**src/rtl/decode_packet.sv**
```systemverilog
// decode_packet: reassembles five Aurora flits into one wide DFX word.
// Flits 0..3 each carry a 249-bit payload slice; flit 4 carries the 38-bit tail.
// The word is handed off on a valid/ready channel. The block stalls upstream
// until the consumer takes the word.
module decode_packet #(
    parameter int unsigned DATA_WIDTH        = 1024,
    parameter int unsigned ADDR_WIDTH        = 10,
    parameter int unsigned DATA_DFX_WIDTH    = DATA_WIDTH + ADDR_WIDTH,
    parameter int unsigned NUMBER_PACKET     = 5,
    parameter int unsigned AURORA_DATA_WIDTH = 256
) (
    input  logic                         clk,
    input  logic                         rst_n,
    input  logic                         decode_valid,
    input  logic [AURORA_DATA_WIDTH-1:0] data_recv,
    output logic                         decode_ready,
    output logic [DATA_DFX_WIDTH-1:0]    data_dfx_recv,
    output logic                         dfx_valid,
    input  logic                         dfx_ready,
    output logic [1:0]                   src_router_recv,
    output logic [1:0]                   ttl_recv,
    output logic                         decode_done,
    output logic                         seq_error
);

    // Flit header geometry: [1:0] src, [4:2] pkt number, [6:5] ttl, rest payload.
    localparam int unsigned HDR_W      = 7;
    localparam int unsigned PAYLOAD_W  = AURORA_DATA_WIDTH - HDR_W;
    localparam int unsigned FULL_FLITS = NUMBER_PACKET - 1;
    localparam int unsigned FULL_W     = FULL_FLITS * PAYLOAD_W;
    localparam int unsigned TAIL_W     = DATA_DFX_WIDTH - FULL_W;
    localparam int unsigned LAST_PKT   = NUMBER_PACKET - 1;

    typedef enum logic {
        COLLECT = 1'b0,
        OUTPUT  = 1'b1
    } state_e;

    state_e                  state_q, state_d;
    logic [2:0]              exp_q, exp_d;
    logic [1:0]              src_q, src_d;
    logic [1:0]              ttl_q, ttl_d;
    logic [FULL_W-1:0]       word_q, word_d;
    logic [DATA_DFX_WIDTH-1:0] out_data_q, out_data_d;
    logic [1:0]              out_src_q, out_src_d;
    logic [1:0]              out_ttl_q, out_ttl_d;
    logic                    dfx_valid_q, dfx_valid_d;
    logic                    done_q, done_d;
    logic                    seq_err_q, seq_err_d;

    logic                    accept_c;
    logic                    frame_err_c;
    logic [1:0]              flit_src_c;
    logic [2:0]              flit_pkt_c;
    logic [1:0]              flit_ttl_c;
    logic [PAYLOAD_W-1:0]    flit_payload_c;

    // Header field split of the incoming flit.
    assign flit_src_c     = data_recv[1:0];
    assign flit_pkt_c     = data_recv[4:2];
    assign flit_ttl_c     = data_recv[6:5];
    assign flit_payload_c = data_recv[AURORA_DATA_WIDTH-1:HDR_W];

    // Upstream may push only while collecting.
    assign decode_ready = (state_q == COLLECT);
    assign accept_c     = decode_valid && decode_ready;

    // Out-of-order, out-of-range, or foreign-source flits break the frame.
    assign frame_err_c = (flit_pkt_c != exp_q)
                      || (flit_pkt_c > 3'(LAST_PKT))
                      || ((flit_pkt_c != 3'd0) && (flit_src_c != src_q));

    assign data_dfx_recv   = out_data_q;
    assign src_router_recv = out_src_q;
    assign ttl_recv        = out_ttl_q;
    assign dfx_valid       = dfx_valid_q;
    assign decode_done     = done_q;
    assign seq_error       = seq_err_q;

    // Next-state, assembly buffer and handoff register updates.
    always_comb begin
        state_d     = state_q;
        exp_d       = exp_q;
        src_d       = src_q;
        ttl_d       = ttl_q;
        word_d      = word_q;
        out_data_d  = out_data_q;
        out_src_d   = out_src_q;
        out_ttl_d   = out_ttl_q;
        dfx_valid_d = dfx_valid_q;
        done_d      = 1'b0;
        seq_err_d   = 1'b0;

        unique case (state_q)
            COLLECT: begin
                if (accept_c) begin
                    if (frame_err_c) begin
                        // Drop the partial word; a flit 0 restarts assembly on the spot.
                        seq_err_d = 1'b1;
                        word_d    = '0;
                        exp_d     = 3'd0;
                        if (flit_pkt_c == 3'd0) begin
                            word_d[PAYLOAD_W-1:0] = flit_payload_c;
                            src_d                 = flit_src_c;
                            ttl_d                 = flit_ttl_c;
                            exp_d                 = 3'd1;
                        end
                    end else if (flit_pkt_c == 3'd0) begin
                        // Fresh word: clear stale bits and capture the header.
                        word_d                = '0;
                        word_d[PAYLOAD_W-1:0] = flit_payload_c;
                        src_d                 = flit_src_c;
                        ttl_d                 = flit_ttl_c;
                        exp_d                 = 3'd1;
                    end else if (flit_pkt_c == 3'(LAST_PKT)) begin
                        // Last flit: only its low tail bits are meaningful.
                        out_data_d  = {data_recv[HDR_W +: TAIL_W], word_q};
                        out_src_d   = src_q;
                        out_ttl_d   = ttl_q;
                        dfx_valid_d = 1'b1;
                        exp_d       = 3'd0;
                        state_d     = OUTPUT;
                    end else begin
                        for (int unsigned k = 1; k < FULL_FLITS; k++) begin
                            if (flit_pkt_c == 3'(k)) begin
                                word_d[k*PAYLOAD_W +: PAYLOAD_W] = flit_payload_c;
                            end
                        end
                        exp_d = exp_q + 3'd1;
                    end
                end
            end
            OUTPUT: begin
                if (dfx_valid_q && dfx_ready) begin
                    dfx_valid_d = 1'b0;
                    done_d      = 1'b1;
                    state_d     = COLLECT;
                end
            end
        endcase
    end

    // State and datapath registers.
    always_ff @(posedge clk or negedge rst_n) begin
        if (!rst_n) begin
            state_q     <= COLLECT;
            exp_q       <= 3'd0;
            src_q       <= 2'd0;
            ttl_q       <= 2'd0;
            word_q      <= '0;
            out_data_q  <= '0;
            out_src_q   <= 2'd0;
            out_ttl_q   <= 2'd0;
            dfx_valid_q <= 1'b0;
            done_q      <= 1'b0;
            seq_err_q   <= 1'b0;
        end else begin
            state_q     <= state_d;
            exp_q       <= exp_d;
            src_q       <= src_d;
            ttl_q       <= ttl_d;
            word_q      <= word_d;
            out_data_q  <= out_data_d;
            out_src_q   <= out_src_d;
            out_ttl_q   <= out_ttl_d;
            dfx_valid_q <= dfx_valid_d;
            done_q      <= done_d;
            seq_err_q   <= seq_err_d;
        end
    end

endmodule

```
**config.mk**
```make
export PLATFORM = ihp-sg13g2
export DESIGN_NAME = decode_packet
export DESIGN_NICKNAME = d
export VERILOG_FILES = /design/src/rtl/decode_packet.sv
export SDC_FILE = /design/constraint.sdc
export NUM_CORES = 2
export LEC_CHECK = 0
export BUFFER_PORTS_ARGS = -buffer_cell sg13g2_buf_2
export CORE_MARGIN = 22
export CORE_UTILIZATION = 51
export CTS_BUF_LIST = sg13g2_buf_8 sg13g2_buf_16
export DETAILED_ROUTE_END_ITERATION = 6
export HOLD_SLACK_MARGIN = 0.08
export PLACE_DENSITY = 0.78
export SYNTH_ARGS = -nofsm -noshare
export SYNTH_HDL_FRONTEND = slang
export SYNTH_SLANG_ARGS = --single-unit
```
**constraint.sdc**
```tcl
create_clock -name clk -period 1.62 [get_ports clk]
set_input_delay 0.324 -clock clk [delete_from_list [all_inputs] [get_ports clk]]
set_output_delay 0.324 -clock clk [all_outputs]
set_load 0.01 [all_outputs]
```
==> summary.txt <==
Routing
  • DR iter-0 viols: 4,042
  • Routed len/inst: 49.9 µm
  • Residual DRC: 0
  • Post-Route WL: 394,000 µm
  • Vias: 54,800
  • Post-route ant nets: 0
  • Drt pass-1 iters: 7
  • DR vias/cell: 6.94

Worst setup path
  • CP Capture Type: flop
  • Capture point of the critical path: data_dfx_recv[4]
  • Worst endpoint required time: 1.99 ns
  • CP Max Fanout: 8
  • Worst path slowest cell: dlygate4sd3_1
  • Reg2reg end: word_q[513]
  • WS Path Type: input pin to flop
  • CP dominant cell by count: buf_2
  • Reg2Reg Depth: 11
  • Reg2reg start: exp_q[0]
  • Crit path largest cell delay: 0.45 ns
  • CP arrival: 2.40 ns
  • Crit-path cells: buf_2, dlygate4sd3_1, buf_1, nor2_1, and2_2, nand4_1, buf_2, buf_16, buf_1, buf_4, buf_8, buf_2, mux2_1
  • R2R Setup Slk: -0.22 ns
  • CP Launch Point: data_recv[3]
  • CP Launch Type: input pin

Worst hold path
  • HP Start: word_q[792]
  • Min-Delay Path Class: flop to flop
  • Hold Path Depth: 2

CTS
  • TritonCTS Buffers: 337
  • Reg clk slew, reported paths: 0.03 ns
  • Maximum clock path buffer count: 4
  • Clk root buf: buf_16
  • CTS H-tree lvls: 6
  • Skew-Pair Late Insertion Delay: 0.52 ns
  • Sink Count: 2,045
  • CTS tree: built

Yosys
  • Yosys top cell by area: dfrbpq_1
  • Most common cell in the netlist: dfrbpq_1
  • Count of cell types in the netlist: 28
  • Mapped Cells: 5,250
  • Synth area leaders: dfrbpq_1 66%, mux2_1 21%, buf_16 3.6%, and2_1 2.9%, a21o_1 2.1%
  • Post-Synthesis Cell Area: 0.151 mm²
  • Synthesized flop and latch total: 2,045
  • Syn Nets: 5,510
  • Syn. warnings: 1
  • Synth top area share: 66.1%
  • Main synth FF type: dfrbpq_1
  • Syn avg cell area: 28.9 µm²
  • Synth cell count leaders: 2,045 x dfrbpq_1, 1,723 x mux2_1, 482 x and2_1
  • Sequential-to-total area share from yosys stat: 66.1%

Finish
  • Fillers: 11,300
  • FF/Latch Area: 0.100 mm²
  • Area grow syn2layout: 26.7%
  • Multi-input logic area: 0.0407 mm²
  • Nets: 8,153
  • Core Util, Final: 65.1%
  • Design Area, Final: 0.192 mm²
  • Layout cell share with drive strength beyond 1: 29.6%

STA
  • Slew @ Worst Pin: 0.433 ns
  • Max-fanout violation count: 1
  • Final Cycle Share: 126%
  • Final Hold Vio Count: 0
  • Setup slack after layout: -0.414 ns
  • Clock Skew: 0.0969 ns
  • Sum Neg Setup Slack: -511.76 ns
  • Crit path time final: 2.03 ns
  • Slew margin rel.: 82.7%
  • RSZ-0062 raised after global routing: yes
  • Final setup fails: 2,088
  • Max Slew Vio Count: 0
  • Max Clk Rate: 0.492 GHz

Power
  • PwrDens: 649 mW/mm²
  • Reg power frac: 56.6%
  • P_sw: 19.6 mW
  • Internal: 105 mW
  • Leak Pwr: 8570 nW
  • Sw Share: 15.8%
  • Combinational share of power: 6.4%
  • Clock power share: 36.9%
  • Final Total Pwr: 124 mW
  • Worst IR Drop VDD: 17,800 µV

Floorplanning
  • Die X: 589 µm
  • Die Ht: 589 µm
  • TAP cells: 0
  • Top Ports: 1,302
  • Std-Cell Rows: 143
  • Full die area: 0.347 mm²
  • Starting Density: 51.4%
  • Core Region: 0.294 mm²

Global route
  • GR Overflow Total: 0
  • Largest net degree at the start of global routing: 17
  • Vias in the first global route: 54,600
  • Global-route wire length before repair: 510,000 µm
  • Initial antenna violation count: 3
  • GRT Total Usage: 13.1%

Run status
  • Status: finished, violations left
  • Failing checks: max-fanout violations, negative setup slack

Placed design
  • Dpl cell area: 0.165 mm²
  • HPWL after detailed placement: 283,000 µm
  • Port bufs: 1,301
  • GPL Wtd Cong: 0.694

Flow run
  • Max-cap violations: 0
==> metal layers <==
layer	track usage, %	wire length [µm]
Metal4	0.863	20100
Metal3	22.1	177000
Metal2	30.2	196000
Metal5	0.0825	996
==> stage by stage <==
step | setup slack (ns) | std cells | hold slack, ns
CTS | 0.000421 | 7642 | 0.0815
detailed placement | -0.584 | 7041 | 0.276
finish | -0.414 | 7893 | 0.279
global placement | -0.397 | 7031 | 0.271
floorplan | 0.0818 | 5250 | 0.262
global route | -0.378 | 7893 | 0.0732
==> power groups by stage <==
stage | registers [mW] | clock network [mW] | logic, mW
after floorplan | 70.9 | 0 | 3.87
after global placement | 71.0 | 0 | 6.23
after detailed placement | 71.0 | 0 | 6.33
after CTS | 70.5 | 45.3 | 6.83
after global routing | 70.5 | 47.6 | 8.34
final | 70.5 | 46.0 | 8.02
==> flip-flops by register name, indices dropped and copies added (netlist names) <==
name             flops
data_dfx_recv     1034
decode_done          1
dfx_valid            1
exp_q                3
seq_error            1
src_q                2
src_router_recv      2
state_q              1
ttl_q                2
ttl_recv             2
word_q             996
==> cell usage in the layout, fill, tap and decap left out, types with 3 or more instances in the layout <==
master and count:
or3_1 3, dfrbpq_2 4, nand3_1 3, nand2_1 86, and2_1 445, a21o_1 249, buf_2 1502, xnor2_1 4
dlygate4sd3_1 397, nor3_1 5, buf_1 513, o21ai_1 70, mux2_1 1723, buf_4 149, a21oi_1 4, nand2_2 8
a221oi_1 3, buf_8 158, nand4_1 3, buf_16 468, dfrbpq_1 2041, inv_1 3, and2_2 37
==> cells by family after synthesis <==
logic type | synth area share, %
multiplexers | 20.6
buffers and inverters | 7.08
AO/OA/AOI/OAI | 2.58
AND/OR/NAND/NOR | 3.52
flip-flops | 66.1
XOR/XNOR | 0.0479
==> critical path, delay by kind of cell <==
kind | cells | cell delay [ns]
buffers and inverters | 9 | 1.38
multiplexers | 1 | 0.19
AND/OR/NAND/NOR | 3 | 0.48
==> cell type report <==
type	count	share of cell area (%)
timing repair buffer	2849	18.6
sequential	2045	52.2
inverter	3	0.00851
multi-input combinational	2657	21.2
clock buffer	338	7.98
antenna	1	0.00284
==> worst min path at each step <==
stage | slack, ns | to
floorplan | 0.26 | word_q[255]
global placement | 0.27 | word_q[489]
detailed placement | 0.28 | word_q[792]
CTS | 0.08 | word_q[109]
global route | 0.07 | word_q[227]
finish | 0.28 | word_q[792]
==> what timing repair did <==
action | CTS | global route
endpoints found under the setup margin | 385 | 2182
cloned | 0 | 0
pin swaps | 7 | 34
hold endpoints to repair | 608 | 496
setup buffers | 11 | 110
gates resized for setup | 32 | 301
hold buffers | 252 | 145
Power figures use the tool's default switching activity.
